`config.mk`:
```
export PLATFORM = asap7
export DESIGN_NAME = prefix_adder_pipe
export DESIGN_NICKNAME = d
export VERILOG_FILES = /design/src/rtl/prefix_adder_pipe.sv
export SDC_FILE = /design/constraint.sdc
export NUM_CORES = 1
export LEC_CHECK = 0
export BUFFER_PORTS_ARGS = -buffer_cell BUFx4_ASAP7_75t_R
export CAP_MARGIN = 20
export CORE_MARGIN = 1.5
export CORE_UTILIZATION = 40
export CORNER = TC
export DETAILED_ROUTE_END_ITERATION = 7
export GPL_TIMING_DRIVEN = 0
export MAX_ROUTING_LAYER = M5
export PLACE_DENSITY = 0.75
export SYNTH_ARGS = -nofsm -noshare
export SYNTH_HDL_FRONTEND = slang
export SYNTH_SLANG_ARGS = --single-unit
```
`constraint.sdc`:
```
# times in ps, capacitances in fF
create_clock -name clk -period 236 [get_ports clk]
set_input_delay 47.2 -clock clk [delete_from_list [all_inputs] [get_ports clk]]
set_output_delay 47.2 -clock clk [all_outputs]
set_load 2 [all_outputs]
```
`src/rtl/prefix_adder_pipe.sv`:
```
// prefix_adder_pipe: pipelined Kogge-Stone parallel-prefix adder with
// valid/ready flow control on both sides.
//
// Operands X/Y plus cin are reduced through clog2(WIDTH) prefix levels.
// STAGES register ranks split those levels, ceil(levels/STAGES) per rank.
// The last rank holds the registered S/cout/ovf. Latency is STAGES cycles
// and bubbles collapse.
//
// Handshake: a producer transfer happens on a cycle with in_valid && in_ready.
// A consumer transfer happens on a cycle with out_valid && out_ready.
// S/cout/ovf stay stable while out_valid && !out_ready. in_ready never
// depends on in_valid.
//
// Build option: define PPA_SUB_EN to add the sub port. With sub=1 the adder
// computes X - Y: Y is inverted and the carry-in is forced to 1. The sub bit
// is captured together with its operands.
module prefix_adder_pipe #(
  parameter int WIDTH  = 16,
  parameter int STAGES = 2
) (
  input  logic             clk,
  input  logic             rst,
  input  logic             in_valid,
  output logic             in_ready,
  input  logic [WIDTH-1:0] X,
  input  logic [WIDTH-1:0] Y,
  input  logic             cin,
`ifdef PPA_SUB_EN
  input  logic             sub,
`endif
  output logic             out_valid,
  input  logic             out_ready,
  output logic [WIDTH-1:0] S,
  output logic             cout,
  output logic             ovf
);

  localparam int LEVELS = $clog2(WIDTH);
  localparam int PER    = (LEVELS + STAGES - 1) / STAGES;

  // Group-generate after applying prefix levels [lo, hi) to (g, p).
  function automatic logic [WIDTH-1:0] ks_g(input logic [WIDTH-1:0] g_i,
                                            input logic [WIDTH-1:0] p_i,
                                            input int lo, input int hi);
    logic [WIDTH-1:0] g, p, g_n, p_n;
    g = g_i;
    p = p_i;
    for (int l = 0; l < LEVELS; l++) begin
      g_n = g;
      p_n = p;
      if (l >= lo && l < hi) begin
        for (int i = (1 << l); i < WIDTH; i++) begin
          g_n[i] = g[i] | (p[i] & g[i - (1 << l)]);
          p_n[i] = p[i] & p[i - (1 << l)];
        end
      end
      g = g_n;
      p = p_n;
    end
    return g;
  endfunction

  // Group-propagate after applying prefix levels [lo, hi).
  function automatic logic [WIDTH-1:0] ks_p(input logic [WIDTH-1:0] p_i,
                                            input int lo, input int hi);
    logic [WIDTH-1:0] p, p_n;
    p = p_i;
    for (int l = 0; l < LEVELS; l++) begin
      p_n = p;
      if (l >= lo && l < hi) begin
        for (int i = (1 << l); i < WIDTH; i++) begin
          p_n[i] = p[i] & p[i - (1 << l)];
        end
      end
      p = p_n;
    end
    return p;
  endfunction

  // Operand conditioning: the subtract option only touches Y and carry-in.
  logic [WIDTH-1:0] y_eff;
  logic             c_eff;
`ifdef PPA_SUB_EN
  assign y_eff = sub ? ~Y : Y;
  assign c_eff = cin | sub;
`else
  assign y_eff = Y;
  assign c_eff = cin;
`endif

  // lk_*[k] is the prefix state entering rank k.
  logic [WIDTH-1:0] lk_g  [STAGES];
  logic [WIDTH-1:0] lk_p  [STAGES];
  logic [WIDTH-1:0] lk_p0 [STAGES];
  logic             lk_c  [STAGES];

  assign lk_p0[0] = X ^ y_eff;
  assign lk_p[0]  = lk_p0[0];
  // Carry-in is folded into the bit-0 generate, so G[i:0] is the carry into bit i+1.
  assign lk_g[0]  = (X & y_eff) | {{(WIDTH-1){1'b0}}, lk_p0[0][0] & c_eff};
  assign lk_c[0]  = c_eff;

  logic [STAGES-1:0] v_q;
  logic [STAGES-1:0] ld;
  logic [STAGES-1:0] src_v;
  logic              room;

  // Rank k may load when it or any later rank is empty, or the consumer takes output.
  always_comb begin
    room = out_ready;
    ld   = '0;
    for (int k = STAGES - 1; k >= 0; k--) begin
      room  = room | ~v_q[k];
      ld[k] = room;
    end
  end

  generate
    if (STAGES > 1) begin : g_src_multi
      assign src_v = {v_q[STAGES-2:0], in_valid};
    end else begin : g_src_single
      assign src_v = in_valid;
    end
  endgenerate

  // Valid bits shift forward on load; reset clears all of them.
  always_ff @(posedge clk) begin
    if (rst) begin
      v_q <= '0;
    end else begin
      for (int k = 0; k < STAGES; k++) begin
        if (ld[k]) v_q[k] <= src_v[k];
      end
    end
  end

  assign in_ready  = !rst && ld[0];
  assign out_valid = v_q[STAGES-1];

  generate
    for (genvar k = 0; k < STAGES; k++) begin : g_rank
      localparam int LO     = k * PER;
      localparam int HI_RAW = (k + 1) * PER;
      localparam int HI     = (k == STAGES - 1) ? LEVELS :
                              ((HI_RAW < LEVELS) ? HI_RAW : LEVELS);

      logic             adv;
      logic [WIDTH-1:0] g_n;
      assign adv = ld[k] & src_v[k];
      assign g_n = ks_g(lk_g[k], lk_p[k], LO, HI);

      if (k < STAGES - 1) begin : g_mid
        logic [WIDTH-1:0] g_q, p_q, p0_q;
        logic             c_q;

        // Intermediate rank: capture partial prefix state only when a valid item advances.
        always_ff @(posedge clk) begin
          if (adv) begin
            g_q  <= g_n;
            p_q  <= ks_p(lk_p[k], LO, HI);
            p0_q <= lk_p0[k];
            c_q  <= lk_c[k];
          end
        end

        assign lk_g[k+1]  = g_q;
        assign lk_p[k+1]  = p_q;
        assign lk_p0[k+1] = p0_q;
        assign lk_c[k+1]  = c_q;
      end else begin : g_last
        logic [WIDTH-1:0] s_n;
        assign s_n = lk_p0[k] ^ {g_n[WIDTH-2:0], lk_c[k]};

        // Output rank: finish the prefix, form sum/carry/overflow, hold while stalled.
        always_ff @(posedge clk) begin
          if (rst) begin
            S    <= '0;
            cout <= 1'b0;
            ovf  <= 1'b0;
          end else if (adv) begin
            S    <= s_n;
            cout <= g_n[WIDTH-1];
            ovf  <= g_n[WIDTH-1] ^ g_n[WIDTH-2];
          end
        end
      end
    end
  endgenerate

endmodule
```
==> metrics.md, run 1 <==
| Metric | Value |
|---|---|
| Status | `finished, violations left` |
| Failing checks | `negative setup slack` |
| Area fraction in compound gates after synthesis | `0.270` |
| Core outline area | `113 µm²` |
| Hold_sp | `rst` |
| Final Wtd Congestion | `roughly 0.6` |
| Final clock skew | `3.47 ps` |
| Worst setup EP type | `output port` |
| Clock root cell | `BUFx4` |
| Diode count | `0` |
| First-pass GRT wire length | `1450 µm` |
| Synthesized cell area | `46.5 µm²` |
| Switch Pwr | `0.000234 W` |
| Max Cap Viol | `0` |
| Setup Viol. Count Final | `12` |
| Post-synthesis simple-gate area fraction | `0.130` |
| Slew margin rel. | `0.845` |
| Die height | `13.8 µm` |
| DR pass1 iterations | `3` |
| Clk pwr share | `0.278` |
| Leak Pwr | `49.8 nW` |
| Worst Path Required | `around 190 ps` |
| Total GRT Usage | `0.0761` |
| YS warnings | `1` |
| I/O Pins | `57` |
| Slowest CP cell | `DFFHQNx1` |
| Worst Setup SP | `v_q[1]` |
| Placed wire-length estimate | `roughly 730 µm` |
| Grt peak-use layer | `M2` |
| Max FO, Critical Path | `3` |
| Internal power | `0.000632 W` |
| Final hold violations | `0` |
| DR vias | `approximately 3200` |
| Peak VDD IR | `6.27 mV` |
| Syn Area/Cell | `0.136 µm²` |
| Buf/Inv on CP | `1` |
| Clock Latency Late Sink | `62 ps` |
| Delay-heaviest family, CP | `simple AND/OR/NAND/NOR gates` |
| Setup WS post-layout | `-12.4 ps` |
| Cell type with the largest total area after synthesis | `DFFHQNx1` |
| Tot Pwr | `between 0.0008 and 0.0009 W` |
| R2r startpoint | `v_q[1]` |
| Worst-margin pin slew | `a little under 50 ps` |
| M4 Usage GRT | `0.0160` |
| Core Rows | `39` |
| Post-synthesis sequential area ratio | `0.408` |
| Synth top area cells | `DFFHQNx1 (41%), XOR2x2 (9.0%), OA21x2 (8.8%), OA211x2 (6.0%), INVx1 (4.3%)` |
| Fin util | `0.507` |
| Adder-cell share of the synthesized area | `0.0113` |
| Largest family of logic cells by synthesized area | `compound AO/OA/AOI/OAI gates` |
| Clk slew on worst S/H paths | `22 ps` |
| M3 GRT Util | `0.100` |
| Vias/cell | `about 6.4` |
| Synth top area share | `0.408` |
| Synth Net Count | `378` |
| Pins Over Slew Limit | `0` |
| Worst reg-to-reg path cell count | `6` |
| Starting density of the core | `0.411` |
| Cell area power density | `between 15000 and 20000 mW/mm²` |
| CTS sink count | `65` |
| CTS tree | `built` |
| Hold Crit Class | `input port to flip-flop` |
| Total CTS buffers | `9` |
| Register bit count reported by yosys | `65` |
| Tcrit/Tclk final | `1.05` |
| Stages on the worst setup path | `3` |
| Post-route ant nets | `0` |
| R2R Path End | `g_rank[0].g_mid.g_q[6]` |
| Reg2reg setup slack | `-9 ps` |
| CP startpoint kind | `flip-flop` |
| Detailed Route Iter0 Violations | `67` |
| Crit Path Class | `flip-flop to output port` |
| Xor and xnor fraction of the mapped netlist area | `0.114` |
| WP data arrival | `201 ps` |
| Layout area overhead | `23.5%` |
| Sw frac | `0.270` |
| Port Buffer Count | `56` |
| Die area | `190 µm²` |
| DR WL/cell | `1.85 µm` |
| Crit path to | `in_ready` |
| Crit path cell chain | `OR3x2 -> AND2x4 -> BUFx6f` |
| GRT M2 Usage | `0.149` |
| Clk buf depth | `2` |
| Share of layout cells above drive strength 1 | `0.518` |
| Global route total overflow | `0` |
| DRC violations left | `0` |
| Unrepaired setup endpoints after global routing | `true` |
| Netlist cell types | `23` |
| Logic pwr share | `0.264` |
| Sequential Power Share | `0.458` |
| Count of hold-fix buffers inserted at cts | `0` |
| Cells after Synth | `approximately 340` |
| H-tree levels | `3` |
| Final WL | `919 µm` |
| Vias in the first global route | `3000` |
| Die Wd | `13.8 µm` |
| FMAX | `about 4000 MHz` |
| Final #Nets | `451` |
| Min Tclk post-route | `~250 ps` |
| Largest net degree at the start of global routing | `12` |
| CP max stage delay | `61 ps` |
## cells in the mapped netlist
cell and number:
DFFHQNx1 65, INVx1 46, OA21x2 40, XOR2x2 26, OA211x2 24, NAND2x1 22
AO21x1 16, AND2x2 14, AO221x1 13, AND3x1 11, AO22x1 10, BUFx2 8
NOR2x1 7, OR2x2 7, XNOR2x2 7, AO32x1 5, OR3x1 5, AOI21x1 4
MAJx2 4, BUFx3 3, BUFx6f 2, AND2x4 1, OR3x2 1
## kinds of logic (layout without fill, tap and decap cells)
group | after synthesis | in the layout
AOI/OAI and AO/OA | 112 | 112
and+or+nand+nor | 68 | 68
DFF | 65 | 65
buffers and inverters | 59 | 137
xor gates and xnor gates | 33 | 33
adders and majority gates | 4 | 4
## what timing repair did
action	4_1_cts	5_1_grt
setup endpoints to repair	42	51
pin swaps	1	4
resized for setup	16	7
setup buffers	3	2
cloned	1	1
## per-stage QoR
step / area [µm²] / instances / TNS [ps] / hold slack [ps] / setup slack [ps]
CTS: 57.1 / 495 / -343 / 2.56 / -23.6
detailed placement: 54.5 / 475 / -359 / 65.3 / -17.1
global route: 57.4 / 497 / -145 / 1.97 / -17.9
floorplan: 46.5 / 341 / 0 / 41.9 / 3.80
finish: 57.4 / 497 / -84.7 / 4.24 / -12.4
global placement: 54.5 / 475 / -302 / 65.0 / -15.5
## power groups by stage
stage          registers, W  clock network, W  logic, W
2_1_floorplan      0.000406                 0  0.000168
3_3_place_gp       0.000409                 0  0.000220
3_5_place_dp       0.000410                 0  0.000223
4_1_cts            0.000397          0.000241  0.000228
5_1_grt            0.000399          0.000252  0.000238
6_report           0.000397          0.000241  0.000229
## layout by cell type, fill, tap and decap left out, drive strengths merged, types with 10 or more instances in the layout
| master | count |
|---|---|
| BUF | 88 |
| OA21 | 40 |
| DFFHQN | 65 |
| AO22 | 10 |
| INV | 49 |
| AND2 | 15 |
| NAND2 | 22 |
| OA211 | 24 |
| AND3 | 11 |
| XOR2 | 26 |
| AO221 | 13 |
| AO21 | 16 |
## worst min path at each step
stage	end	slack [ps]	depth (start not counted)
2_1_floorplan	v_q[0]	42	1
3_3_place_gp	g_rank[0].g_mid.p_q[6]	65	2
3_5_place_dp	g_rank[0].g_mid.p_q[6]	65	2
4_1_cts	v_q[0]	3	2
5_1_grt	v_q[0]	2	2
6_report	v_q[0]	4	2
## worst reg2reg max path: stages, from the launching register on
cell,delay (ps)
DFFHQNx1,61
OR3x2,42
BUFx6f,21
AND2x4,25
BUFx6f,23
OA211x2,38
AO221x1,32
## state kept, by name (all words and copies together), names as in the netlist
register,count
ovf,1
g_rank.g_mid.p_q,13
S,16
cout,1
g_rank.g_mid.c_q,1
g_rank.g_mid.g_q,16
g_rank.g_mid.p0_q,15
v_q,2
## area by class of cell
cell class / count / area, µm²
Fill cell: 611 / 55.8
Multi-Input combinational cell: 217 / 24.6
Sequential cell: 65 / 19.0
Timing Repair Buffer: 63 / 6.47
Tap cell: 78 / 2.27
Inverter: 46 / 2.01
Clock buffer: 13 / 1.52
Buffer: 12 / 1.36
Clock inverter: 3 / 0.248
## per-layer routing
metal	routed length, µm	vias up	part of all wire
M1	-	1316	-
M2	427	1673	0.46
M3	393	147	0.43
M4	70	25	0.076
M5	28	0	0.030
M6	0	0	0
M7	0	-	0
Note: power is estimated with default switching activity, not from simulation.
==> run 2: changes to the inputs <==
--- a/config.mk
+++ b/config.mk
@@ -13,7 +13,7 @@
 export DETAILED_ROUTE_END_ITERATION = 7
 export GPL_TIMING_DRIVEN = 0
 export MAX_ROUTING_LAYER = M5
-export PLACE_DENSITY = 0.75
+export PLACE_DENSITY = 0.73
 export SYNTH_ARGS = -nofsm -noshare
 export SYNTH_HDL_FRONTEND = slang
 export SYNTH_SLANG_ARGS = --single-unit
==> run 2 against run 1 <==
  * Sequential power about the same
  * Fmax is essentially flat
  * Utilization fell by 0.090 points
  * The run still ends with negative setup slack unresolved
  * Critical path depth unchanged
  * Clock power is 2% lower
  * Highest routed layer unchanged
==> metrics.md, run 2 (synthesized netlist as in run 1, its figures left out) <==
| Metric | Value |
|---|---|
| GRT M2 Usage | `0.153 (+0.00408)` |
| Die height | `13.8 µm (unchanged)` |
| Die area | `190 µm² (unchanged)` |
| Min Tclk post-route | `249 ps (+0.221 ps)` |
| Pins Over Slew Limit | `0 (unchanged)` |
| CTS sink count | `65 (unchanged)` |
| Post-route ant nets | `0 (unchanged)` |
| Crit Path Class | `flip-flop to output port` |
| Core outline area | `113 µm² (unchanged)` |
| Largest net degree at the start of global routing | `11 (-1)` |
| Hold_sp | `rst` |
| Vias/cell | `6.41 (+0.72%)` |
| Largest registers | `S: 16 flops, g_rank.g_mid.g_q: 16 flops, g_rank.g_mid.p0_q: 15 flops` |
| Final Wtd Congestion | `0.578 (-1.6%)` |
| Commonest non-fill, non-tap cell in the layout | `DFFHQNx1` |
| Share of layout cells above drive strength 1 | `0.518 (about the same)` |
| WP data arrival | `201 ps (about the same)` |
| First-pass GRT wire length | `1440 µm (-0.83%)` |
| Status | `finished, violations left` |
| Fin util | `0.506 (-0.000902)` |
| M3 WL | `373 µm (-5.1%)` |
| Clock Latency Late Sink | `61 ps (about the same)` |
| Setup TNS | `-131 ps (-45.9 ps)` |
| Setup WS post-layout | `-12.6 ps (-0.221 ps)` |
| Total CTS buffers | `9 (unchanged)` |
| Most frequent cells in the layout | `DFFHQNx1 (65), BUFx4 (64), INVx1 (46)` |
| DR pass1 iterations | `2 (-1)` |
| FMAX | `4020 MHz (about the same)` |
| Max FO, Critical Path | `3 (unchanged)` |
| CTS tree | `built` |
| Tcrit/Tclk final | `1.05 (about the same)` |
| Detailed Route Iter0 Violations | `85 (+27%)` |
| Worst setup EP type | `output port` |
| Worst Path Required | `189 ps (about the same)` |
| Worst Setup SP | `v_q[1]` |
| Hold Crit Class | `input port to flip-flop` |
| Total GRT Usage | `0.0756 (-0.000560)` |
| Max Cap Viol | `0 (unchanged)` |
| Routed M4 length | `49 µm (-30%)` |
| Failing checks | `negative setup slack` |
| Wire length on M2 | `443 µm (+3.7%)` |
| Final #Nets | `449 (-0.44%)` |
| I/O Pins | `57 (unchanged)` |
| Peak VDD IR | `6.49 mV (+3.6%)` |
| M3 GRT Util | `0.0975 (-0.00297)` |
| Layout area overhead | `23.2%` |
| Reg area | `19.0 µm² (unchanged)` |
| Clk buf depth | `2 (unchanged)` |
| DRC violations left | `0 (unchanged)` |
| M4 Usage GRT | `0.0125 (-0.00349)` |
| Count of hold-fix buffers inserted at cts | `0 (unchanged)` |
| H-tree levels | `3 (unchanged)` |
| Placed wire-length estimate | `713 µm (-1.9%)` |
| Cell area power density | `15000 mW/mm² (-0.36%)` |
| Slew margin rel. | `0.844 (about the same)` |
| Die Wd | `13.8 µm (unchanged)` |
| CP startpoint kind | `flip-flop` |
| Final clock skew | `4.22 ps (+0.749 ps)` |
| Global route total overflow | `0 (unchanged)` |
| Unrepaired setup endpoints after global routing | `true` |
| Diode count | `0 (unchanged)` |
| Leak Pwr | `49.5 nW (-0.60%)` |
| DR WL/cell | `1.81 µm (-2.0%)` |
| Tot Pwr | `0.000862 W (-0.54%)` |
| R2r startpoint | `v_q[1]` |
| Core Rows | `39 (unchanged)` |
| Setup Viol. Count Final | `12 (unchanged)` |
| Port Buffer Count | `56 (unchanged)` |
| Final hold violations | `0 (unchanged)` |
| Worst-margin pin slew | `49.8 ps (+0.200 ps)` |
| DR vias | `3171 (+0.32%)` |
| Final WL | `897 µm (-2.4%)` |
| Starting density of the core | `0.411 (unchanged)` |
| Clk slew on worst S/H paths | `20 ps (-2 ps)` |
| Vias in the first global route | `3089 (+3.0%)` |
| Clock root cell | `BUFx4` |
| Fill cells | `592 (-3.1%)` |
| Grt peak-use layer | `M2` |
| Area taken by multi-input logic gates | `24.6 µm² (unchanged)` |
==> run 2: worst max-delay path, cell delays in order, from the launching register on <==
cell and delay [ps]:
DFFHQNx1 60, OR3x2 41, AND2x2 23, BUFx6f 17
==> run 2: through the flow <==
step / setup WS, ps / instance area, µm² / hold WS (ps) / std cells
3_3_place_gp: -17.0 / 54.5 / 65.0 / 475
6_report: -12.6 / 57.3 / 4.06 / 495
2_1_floorplan: 3.80 / 46.5 / 41.9 / 341
5_1_grt: -19.2 / 57.3 / 0.899 / 495
4_1_cts: -22.6 / 57.0 / 2.72 / 494
3_5_place_dp: -16.1 / 54.5 / 65.2 / 475
==> run 2: layer usage <==
metal	up-vias	share of wire
M1	1312	-
M2	1691	0.49
M3	139	0.42
M4	29	0.055
M5	0	0.033
M6	0	0
M7	-	0
==> run 2: path summary, 6_finish.rpt <==
check,end,slack [ps],depth (start not counted)
min reg2reg,g_rank[0].g_mid.p_q[6],65,2
max,in_ready,-13,3
min,v_q[0],4,2
max reg2reg,g_rank[0].g_mid.g_q[6],-12,6
==> run 2: timing repair <==
item / CTS / global route
setup buffers: 3 / 1
gates resized for setup: 16 / 8
pin swaps: 1 / 1
gates cloned: 0 / 1
setup endpoints to repair: 42 / 46
hold endpoints to repair: 0 / 0
==> run 2: report_power, final <==
| part | switching [W] | internal (W) | leakage, nW |
|---|---|---|---|
| clock network | 0.000111 | 0.000125 | 2.11 |
| registers | 0.0000240 | 0.000373 | 14.7 |
| logic | 0.0000900 | 0.000138 | 32.7 |
| total | 0.000225 | 0.000636 | 49.5 |
==> run 2: area by class of cell <==
| class | count | share of cell area |
|---|---|---|
| Buffer | 12 | 0.0257 |
| Clock inverter | 1 | 0.00127 |
| Tap cell | 78 | 0.0397 |
| Timing Repair Buffer | 61 | 0.110 |
| Sequential cell | 65 | 0.331 |
| Inverter | 46 | 0.0351 |
| Multi-Input combinational cell | 217 | 0.429 |
| Clock buffer | 15 | 0.0290 |
==> run 3: changes to the inputs <==
--- a/config.mk
+++ b/config.mk
@@ -14,6 +14,7 @@
 export GPL_TIMING_DRIVEN = 0
 export MAX_ROUTING_LAYER = M5
 export PLACE_DENSITY = 0.73
+export SETUP_SLACK_MARGIN = 5.0
 export SYNTH_ARGS = -nofsm -noshare
 export SYNTH_HDL_FRONTEND = slang
 export SYNTH_SLANG_ARGS = --single-unit
==> run 3 against run 2 <==
  * The flow still finishes with violations (negative setup slack)
  * Worst setup slack improved by 5.0 ps
  * Clock power increased by 8.9%
  * Sequential power about the same
  * Sequential share of layout area decreased by 0.16 points
  * Clock skew decreased by 0.33 ps
  * Routed wire length increased by 0.11%
  * Via count increased by 0.73%
  * Critical endpoint unchanged
  * Critical path type unchanged
==> metrics.md, run 3 (synthesized netlist as in run 1, its figures left out) <==
| Metric | Value |
|---|---|
| Clk pwr share | `0.292 (+0.018)` |
| Final #Nets | `451 (+0.45%)` |
| Status | `finished, violations left` |
| Min Tclk post-route | `244 ps (-5.03 ps)` |
| Leak Pwr | `50.1 nW (+1.1%)` |
| Die height | `13.8 µm (unchanged)` |
| Setup TNS | `-51.6 ps (+79.0 ps)` |
| Sw frac | `0.256 (-0.00521)` |
| Buf/Inv on CP | `1 (unchanged)` |
| Failing checks | `negative setup slack` |
| Global route total overflow | `0 (unchanged)` |
| Worst Path Required | `189 ps (about the same)` |
| Count of hold-fix buffers inserted at cts | `0 (unchanged)` |
| Unrepaired setup endpoints after global routing | `true` |
| Peak VDD IR | `6.16 mV (-5.1%)` |
| Share of layout cells above drive strength 1 | `0.518 (about the same)` |
| Post-route cell area | `57.6 µm² (+0.48%)` |
| Vias/cell | `6.43 (+0.32%)` |
| Crit path cell chain | `OR3x2 -> AND2x4 -> BUFx6f` |
| FMAX | `4110 MHz (+2.1%)` |
| Setup WS post-layout | `-7.59 ps (+5.03 ps)` |
| Worst setup EP type | `output port` |
| Sequential Power Share | `0.450 (-0.011)` |
| Total GRT Usage | `0.0752 (-0.000316)` |
| Core outline area | `113 µm² (unchanged)` |
| Slew margin rel. | `0.847 (+0.00233)` |
| Delay-heaviest family, CP | `simple AND/OR/NAND/NOR gates` |
| DR pass1 iterations | `4 (+2)` |
| Logic pwr share | `0.258 (-0.007)` |
| M3 GRT Util | `0.0946 (-0.00281)` |
| M4 Usage GRT | `0.0140 (+0.00144)` |
| Vias in the first global route | `2941 (-4.8%)` |
| CP startpoint kind | `flip-flop` |
| Cell area power density | `15300 mW/mm² (+1.8%)` |
| Slowest CP cell | `DFFHQNx1` |
| Die Wd | `13.8 µm (unchanged)` |
| Internal power | `0.000656 W (+3.0%)` |
| Clk slew on worst S/H paths | `21 ps (about the same)` |
| Final clock skew | `3.89 ps (-0.327 ps)` |
| I/O Pins | `57 (unchanged)` |
| Placed wire-length estimate | `711 µm (-0.28%)` |
| DR WL/cell | `1.81 µm (-0.29%)` |
| Worst Setup SP | `v_q[1]` |
| CTS sink count | `65 (unchanged)` |
| CTS tree | `built` |
| Most frequent cells in the layout | `DFFHQNx1 (65), BUFx4 (64), INVx1 (46)` |
| Diode count | `0 (unchanged)` |
| Post-route ant nets | `0 (unchanged)` |
| Max FO, Critical Path | `2 (-1)` |
| Switch Pwr | `0.000226 W (+0.28%)` |
| H-tree levels | `3 (unchanged)` |
| First-pass GRT wire length | `1430 µm (-0.90%)` |
| Commonest non-fill, non-tap cell in the layout | `DFFHQNx1` |
| Clock root cell | `BUFx4` |
| Fin cells | `497 (+0.40%)` |
| Largest registers | `S: 16 flops, g_rank.g_mid.g_q: 16 flops, g_rank.g_mid.p0_q: 15 flops` |
| GRT M2 Usage | `0.152 (-0.000843)` |
| Final Wtd Congestion | `0.572 (-1.1%)` |
| Starting density of the core | `0.411 (unchanged)` |
| Pins Over Slew Limit | `0 (unchanged)` |
| Placed Area | `54.5 µm² (about the same)` |
| Setup Viol. Count Final | `12 (unchanged)` |
| Placed Instances | `475 (unchanged)` |
| Hold Crit Class | `input port to flip-flop` |
| Largest net degree at the start of global routing | `11 (unchanged)` |
| WP data arrival | `196 ps (-5 ps)` |
| Final hold violations | `0 (unchanged)` |
| Crit Path Class | `flip-flop to output port` |
| Tcrit/Tclk final | `1.03 (-0.0213)` |
| R2r startpoint | `v_q[1]` |
| Clock Latency Late Sink | `61 ps (about the same)` |
| Worst-margin pin slew | `49.1 ps (-0.746 ps)` |
| Tot Pwr | `0.000881 W (+2.3%)` |
| Port Buffer Count | `56 (unchanged)` |
| Clk buf depth | `2 (unchanged)` |
| DR vias | `3194 (+0.73%)` |
| Die area | `190 µm² (unchanged)` |
| CP max stage delay | `56 ps (-4 ps)` |
| Max Cap Viol | `0 (unchanged)` |
| Fill cells | `584 (-1.4%)` |
| Layout area overhead | `23.8%` |
| Hold_sp | `rst` |
| Core Rows | `39 (unchanged)` |
| Detailed Route Iter0 Violations | `64 (-25%)` |
| Pre-CTS setup slack | `-11.3 ps (+4.78 ps)` |
| Total CTS buffers | `9 (unchanged)` |
| Grt peak-use layer | `M2` |
| DRC violations left | `0 (unchanged)` |
| Final WL | `898 µm (+0.11%)` |
[run 3: area by class of cell]
type,count,area [µm²],area share
Multi-Input combinational cell,217,24.6,0.427
Sequential cell,65,19.0,0.329
Timing Repair Buffer,63,6.47,0.112
Tap cell,78,2.27,0.0395
Inverter,46,2.01,0.0350
Clock buffer,16,1.91,0.0332
Buffer,12,1.39,0.0241
[run 3: worst paths after layout]
| kind | end | slack (ps) | cells after the start |
|---|---|---|---|
| hold reg to reg | g_rank[0].g_mid.p_q[6] | 65 | 2 |
| setup reg to reg | g_rank[0].g_mid.g_q[4] | -6 | 6 |
| setup / recovery | in_ready | -8 | 3 |
| hold / removal | v_q[0] | 3 | 2 |
[run 3: repair_timing]
item,CTS,global route
pin swaps,2,3
resized for setup,17,6
setup endpoints to repair,49,56
cloned,0,2
setup buffers,3,2
[run 3: stage by stage]
stage	util	hold WS (ps)
after floorplan	-	41.9
after global placement	0.482	64.8
after CTS	0.505	2.45
final	0.509	3.30
after global routing	0.509	0.833
after detailed placement	0.482	65.0
[run 3: metal layers]
layer / vias to the layer above / routed length (µm)
M7: - / 0
M6: 0 / 0
M5: 0 / 38
M4: 28 / 64
M3: 168 / 362
M2: 1682 / 433
M1: 1316 / -
[run 3: power groups by stage]
stage          clock network [W]  registers (W)  logic, W
2_1_floorplan                  0       0.000406  0.000168
3_3_place_gp                   0       0.000409  0.000220
3_5_place_dp                   0       0.000410  0.000222
4_1_cts                 0.000257       0.000397  0.000226
5_1_grt                 0.000267       0.000399  0.000238
6_report                0.000257       0.000397  0.000227
